`config.mk`:
```
export PLATFORM = asap7
export DESIGN_NAME = vae_io_ctrl
export DESIGN_NICKNAME = d
export VERILOG_FILES = /design/src/rtl/vae_io_pkg.sv /design/src/rtl/lane_word_buf.sv /design/src/rtl/vae_io_ctrl.sv
export SDC_FILE = /design/constraint.sdc
export NUM_CORES = 2
export LEC_CHECK = 0
export ABC_AREA = 1
export BUFFER_PORTS_ARGS = -buffer_cell BUFx2_ASAP7_75t_R
export CORE_MARGIN = 1
export CORE_UTILIZATION = 40
export CORNER = BC
export DETAILED_ROUTE_END_ITERATION = 10
export PLACE_DENSITY = 0.74
export SYNTH_ARGS = -nofsm -noshare
export SYNTH_HDL_FRONTEND = slang
export SYNTH_SLANG_ARGS = --single-unit
```
`constraint.sdc`:
```
# times in ps, capacitances in fF
create_clock -name clk -period 285 [get_ports clk]
set_input_delay 28.5 -clock clk [delete_from_list [all_inputs] [get_ports clk]]
set_output_delay 28.5 -clock clk [all_outputs]
set_load 5 [all_outputs]
```
`src/rtl/vae_io_pkg.sv`:
```
// Shared types and sizing helpers for the VAE core I/O controller.
package vae_io_pkg;

  typedef enum logic [1:0] {
    ST_IDLE = 2'd0,
    ST_LOAD = 2'd1,
    ST_RUN  = 2'd2,
    ST_DONE = 2'd3
  } state_e;

  function automatic int unsigned calc_lpw(input int unsigned bus_w, input int unsigned width);
    return bus_w / width;
  endfunction

  function automatic int unsigned ceil_div(input int unsigned n, input int unsigned d);
    return (n + d - 1) / d;
  endfunction

  // Address/counter width that never collapses to zero bits.
  function automatic int unsigned clog2_min1(input int unsigned v);
    return (v <= 1) ? 1 : $clog2(v);
  endfunction

endpackage

```
`src/rtl/lane_word_buf.sv`:
```
// Word-addressed lane buffer: bus words written in order, exposed as a flat lane vector.
module lane_word_buf
  import vae_io_pkg::*;
#(
  parameter int unsigned WIDTH   = 16,
  parameter int unsigned BUS_W   = 64,
  parameter int unsigned DEPTH   = 19,
  parameter int unsigned N_LANES = 76,
  localparam int unsigned CNT_W  = clog2_min1(DEPTH + 1)
) (
  input  logic                       clk,
  input  logic                       rst_n,
  input  logic                       clr,
  input  logic                       wr_en,
  input  logic [BUS_W-1:0]           wr_data,
  output logic [CNT_W-1:0]           count,
  output logic [N_LANES*WIDTH-1:0]   lanes
);

  localparam int unsigned LPW = calc_lpw(BUS_W, WIDTH);

  // Write pointer saturates at DEPTH so extra writes are dropped.
  always_ff @(posedge clk or negedge rst_n) begin
    if (!rst_n) begin
      count <= '0;
    end else if (clr) begin
      count <= '0;
    end else if (wr_en && (count < CNT_W'(DEPTH))) begin
      count <= count + CNT_W'(1);
    end
  end

  // Only real lanes are stored; padding lanes of the last word are discarded.
  always_ff @(posedge clk or negedge rst_n) begin
    if (!rst_n) begin
      lanes <= '0;
    end else if (wr_en) begin
      for (int k = 0; k < N_LANES; k++) begin
        if (count == CNT_W'(k / LPW)) begin
          lanes[k*WIDTH +: WIDTH] <= wr_data[(k % LPW)*WIDTH +: WIDTH];
        end
      end
    end
  end

endmodule

```
`src/rtl/vae_io_ctrl.sv`:
```
// Streams input words into the VAE core, launches a compute, captures results
// with a timeout, and serves word readback of the captured results.
module vae_io_ctrl
  import vae_io_pkg::*;
#(
  parameter int unsigned WIDTH     = 16,
  parameter int unsigned BUS_W     = 64,
  parameter int unsigned N_IN      = 76,
  parameter int unsigned N_OUT     = 9,
  parameter int unsigned TIMEOUT   = 255,
  localparam int unsigned LPW       = calc_lpw(BUS_W, WIDTH),
  localparam int unsigned OUT_DEPTH = ceil_div(N_OUT, LPW),
  localparam int unsigned RA_W      = clog2_min1(OUT_DEPTH)
) (
  input  logic                     clk,
  input  logic                     rst_n,
  input  logic                     start,
  input  logic                     in_valid,
  output logic                     in_ready,
  input  logic [BUS_W-1:0]         in_data,
  output logic [N_IN*WIDTH-1:0]    core_in,
  output logic                     core_start,
  input  logic                     core_valid,
  input  logic [N_OUT*WIDTH-1:0]   core_out,
  output logic                     busy,
  output logic                     done,
  output logic                     error,
  input  logic                     rd_en,
  input  logic [RA_W-1:0]          rd_addr,
  output logic [BUS_W-1:0]         rd_data,
  output logic                     rd_valid
);

  localparam int unsigned IN_DEPTH = ceil_div(N_IN, LPW);
  localparam int unsigned IN_CW    = clog2_min1(IN_DEPTH + 1);
  localparam int unsigned TO_W     = clog2_min1(TIMEOUT + 1);

  state_e                     state_q;
  state_e                     next_state;
  logic [IN_CW-1:0]           in_count;
  logic [TO_W-1:0]            run_cnt_q;
  logic [N_OUT*WIDTH-1:0]     res_q;
  logic [OUT_DEPTH*BUS_W-1:0] res_pad_c;
  logic [BUS_W-1:0]           rd_word_c;
  logic                       accept_c;
  logic                       job_start_c;
  logic                       timeout_c;
  logic                       capture_c;

  lane_word_buf #(
    .WIDTH   (WIDTH),
    .BUS_W   (BUS_W),
    .DEPTH   (IN_DEPTH),
    .N_LANES (N_IN)
  ) u_in_buf (
    .clk     (clk),
    .rst_n   (rst_n),
    .clr     (job_start_c),
    .wr_en   (accept_c),
    .wr_data (in_data),
    .count   (in_count),
    .lanes   (core_in)
  );

  always_ff @(posedge clk or negedge rst_n) begin
    if (!rst_n) begin
      state_q <= ST_IDLE;
    end else begin
      state_q <= next_state;
    end
  end

  // in_ready is registered as (state == LOAD), so in_valid alone qualifies an accept here.
  always_comb begin
    next_state  = state_q;
    accept_c    = 1'b0;
    job_start_c = 1'b0;
    timeout_c   = 1'b0;
    capture_c   = 1'b0;
    case (state_q)
      ST_IDLE, ST_DONE: begin
        if (start) begin
          next_state  = ST_LOAD;
          job_start_c = 1'b1;
        end
      end
      ST_LOAD: begin
        accept_c = in_valid;
        if (in_valid && (in_count == IN_CW'(IN_DEPTH - 1))) begin
          next_state = ST_RUN;
        end
      end
      ST_RUN: begin
        if (core_valid) begin
          capture_c  = 1'b1;
          next_state = ST_DONE;
        end else if (run_cnt_q == TO_W'(TIMEOUT - 1)) begin
          timeout_c  = 1'b1;
          next_state = ST_DONE;
        end
      end
      default: next_state = ST_IDLE;
    endcase
  end

  // Result words zero-padded to whole bus words, then selected by address.
  always_comb begin
    res_pad_c                    = '0;
    res_pad_c[N_OUT*WIDTH-1:0]   = res_q;
    rd_word_c                    = '0;
    for (int j = 0; j < OUT_DEPTH; j++) begin
      if (rd_addr == RA_W'(j)) begin
        rd_word_c = res_pad_c[j*BUS_W +: BUS_W];
      end
    end
  end

  always_ff @(posedge clk or negedge rst_n) begin
    if (!rst_n) begin
      in_ready   <= 1'b0;
      busy       <= 1'b0;
      done       <= 1'b0;
      core_start <= 1'b0;
      error      <= 1'b0;
      run_cnt_q  <= '0;
    end else begin
      in_ready   <= (next_state == ST_LOAD);
      busy       <= (next_state == ST_LOAD) || (next_state == ST_RUN);
      done       <= (next_state == ST_DONE);
      core_start <= (state_q == ST_LOAD) && (next_state == ST_RUN);
      run_cnt_q  <= (state_q == ST_RUN) ? run_cnt_q + TO_W'(1) : '0;
      if (job_start_c) begin
        error <= 1'b0;
      end else if (timeout_c) begin
        error <= 1'b1;
      end
    end
  end

  // Readback samples the pre-capture contents when both land on the same edge.
  always_ff @(posedge clk or negedge rst_n) begin
    if (!rst_n) begin
      res_q    <= '0;
      rd_data  <= '0;
      rd_valid <= 1'b0;
    end else begin
      if (capture_c) begin
        res_q <= core_out;
      end
      rd_valid <= rd_en;
      rd_data  <= rd_en ? rd_word_c : '0;
    end
  end

endmodule

```
==> results.ini <==
[outcome]
status = complete, but fails checks
violations = negative setup slack

[timing]
setup_viol = 25
rsz0062_at_grt = false
max_freq_mhz = 3410
hold_viol = 0
period_minus_slack_ps = 293
relSlewSlack_pct = 12.2
timing.final.crit_share_pct = 103
holdWs_ps = 18.9
finClkSkew_ps = 9.34
finalMaxSlewViolations = 0
fin_ws_ps = -8.33
tightest_slew_ps = 281

[global_routing]
grt_pass1_vias = 71900
grt_util_m4_pct = 8.38
grt_use_m2_pct = 33.5
use_m3_pct = 31.1
grt_use_total_pct = 15.8
grt_max_degree = 145
top_usage_layer = M2
grt_pass1_wl_microns = 48900
overflow = 0

[yosys]
synth.top_cell.area_share_pct = 56.6
synth_seq_area_share_pct = 56.6
ys_types = 24
synthFlopType = DFFASRHQNx1
netlist_instances = 6417
synth_comb_area_leader = compound AO/OA/AOI/OAI gates
synthAdderAreaFrac_pct = 0
synth_xor_area_share_pct = 0.0497
yosys.area_share.simple_pct = 6.28
synth_top_area_cell = DFFASRHQNx1
yosys-top-cells-area = DFFASRHQNx1 (57%), OAI21x1 (22%), INVx1 (6.9%), AO21x1 (3.7%), BUFx2 (3.1%)
avgSynthCellArea_sq_um = 0.151
synthArstFlopShare_pct = 100
synth_seq_cells = 1445
syn-cell-area_sq_um = 967
synth_compound_gate_area_share_pct = 26.4
yosys_warnings = 1

[critical_path]
cp.arrival_ps = 363
cp-end-kind = flip-flop
cp-start-kind = flip-flop
worstSetupPathType = reg -> reg
cp_data_required_time_ps = 355
crit_path_max_fanout = 60

[run]
cap_violations = 0

[clocking]
clk_latency_ps = 81
clock-sinks = 1445
cts_setup_buffers = 0
clk_pin_slew_ps = 14
cts-root-buf = BUFx16f
cts_tree = done
cts_buffers = 77
cts_buffer_depth = 3
cts_max_level = 3

[place]
dp_hpwl_microns = 24900
io_buffers = 1501
place.gp.congestion = 0.642
dp_slack_ps = 14.7
dp.cells = 9693
placed_area_sq_um = 1160

[pwr]
p_per_area_nw_per_um2 = 30000
p_sw_mw = 17.6
p_leak_nw = 581
vdd_drop_max_mv = 12.0
switching_share_pct = 45.8
seqPwrFrac_pct = 30.2
pwr-share-clk_pct = 18.4
combinationalPowerShare_pct = 51.5
power.internal_mw = 20.8

[layout]
antenna_cells = 0
fin_cells = 10900
fin_nets = 10600
syn_to_final_growth_pct = 32.2
final_util_pct = 53.2
drive_above_1_share_pct = 30.6
fill_cells = 10500
fin_area_sq_um = 1280

[route]
dr.first_iter.drc_count = 2135
totalWireLength_microns = 35700
drc = 0
vias = 82000
vias_per_cell = 7.52
dr.pass1.iters = 5
wl_per_cell_microns = 3.27
drt.antenna.violating_nets = 0

[die]
dieArea_sq_um = 2620
die_h_microns = 51.2
start_util_pct = 40.3
core_sq_um = 2400
fp-row-count = 181
pin_count = 1502
die_w_microns = 51.2

[hold_path]
min_path_type = in -> reg

## synth_stat cells (2+ instances only)
library cell,count
NAND2x1,153
BUFx3,72
AND2x2,70
NAND3x1,5
AND3x1,152
AO22x1,64
INVx2,3
NOR2x1,280
NAND2x2,14
BUFx2,405
NOR2x2,2
OAI21x1,1797
OR4x1,2
AOI21x1,5
INVx1,1518
OA21x2,17
INVx3,2
AO21x1,404
XOR2x2,3
DFFASRHQNx1,1445
## final timing paths
path                                          startpoint  cells past startpoint                          endpoint  slack [ps]
setup / recovery           u_in_buf.count[3]$_DFFE_PN0P_                      5   u_in_buf.lanes[250]$_DFFE_PN0P_          -8
hold / removal                                     start                      6                 error$_DFFE_PN0P_          19
setup reg to reg           u_in_buf.count[3]$_DFFE_PN0P_                      5   u_in_buf.lanes[250]$_DFFE_PN0P_          -8
hold reg to reg                        error$_DFFE_PN0P_                      1                 error$_DFFE_PN0P_          41
max in group asynchronous                          rst_n                      6                rd_valid$_DFF_PN0_         111
min in group asynchronous                          rst_n                      6  u_in_buf.lanes[1178]$_DFFE_PN0P_          31
## layout make-up
type / instances / area (sq um) / area share [%]
multi-input cells: 2970 / 318 / 24.9
tie cells: 1445 / 63.2 / 4.94
well taps: 453 / 13.2 / 1.03
clock buffers: 119 / 39.5 / 3.09
repair buffers: 2937 / 227 / 17.7
flip-flops and latches: 1445 / 548 / 42.8
inverters: 1523 / 66.8 / 5.23
clock inverters: 19 / 3.37 / 0.263
## critical path, stage by stage (launching register included)
cell and delay (ps):
DFFASRHQNx1 66, NAND2x2 17, BUFx6f 21, BUFx6f 32, OAI21x1 39, OAI21x1 12
## stage by stage
| step | power [mW] | setup TNS [ps] |
|---|---|---|
| after floorplan | 25.0 | 0 |
| after global placement | 30.5 | 0 |
| after detailed placement | 30.7 | 0 |
| after CTS | 38.1 | 0 |
| after global routing | 39.2 | 0 |
| final | 38.3 | -99.1 |
## flip-flops by register name, indices dropped and copies added (netlist names)
signal and flops:
busy 1, done 1, error 1, run_cnt_q 8, state_q 2, core_start 1, rd_data 64, u_in_buf.count 5
res_q 144, u_in_buf.lanes 1216, rd_valid 1, in_ready 1
## cell usage in the layout (no fill, tap or decap), drive strengths merged, types with 3 or more instances in the layout
cell type and instances:
INV 1537, AND2 70, OAI21 1797, AO21 404, AO22 64, NAND3 5, OA21 17, AOI21 5
CKINVDC 5, TIEHI 1445, NOR2 282, NAND2 167, XOR2 3, BUF 3056, DFFASRHQN 1445, AND3 152
## power groups by stage
stage	clock network, mW	registers, mW	logic, mW
2_1_floorplan	0	11.5	13.6
3_3_place_gp	0	11.7	18.8
3_5_place_dp	0	11.7	19.0
4_1_cts	7.00	11.6	19.5
5_1_grt	7.23	11.7	20.3
6_report	7.04	11.6	19.7
## metal layers
metal / share of wire, % / routed length (microns)
M3: 46 / 16600
M7: 0.15 / 54
M6: 0.10 / 37
M5: 6.0 / 2130
M2: 28 / 9930
M4: 19 / 6950
## cells by family (layout without fill, tap and decap cells)
kind of cell              after synthesis  after routing
AOI/OAI and AO/OA                    2288           2288
buffers and inverters                2001           4598
DFF                                  1445           1445
and+or+nand+nor                       679            679
xor gates and xnor gates                3              3
other                                   1           1445
## repair_timing
item | in CTS | in global routing
setup endpoints to repair | 0 | 16
hold buffers | 1079 | 0
hold endpoints to repair | 1181 | 0
resized for setup | 0 | 2
Power figures use the tool's default switching activity.
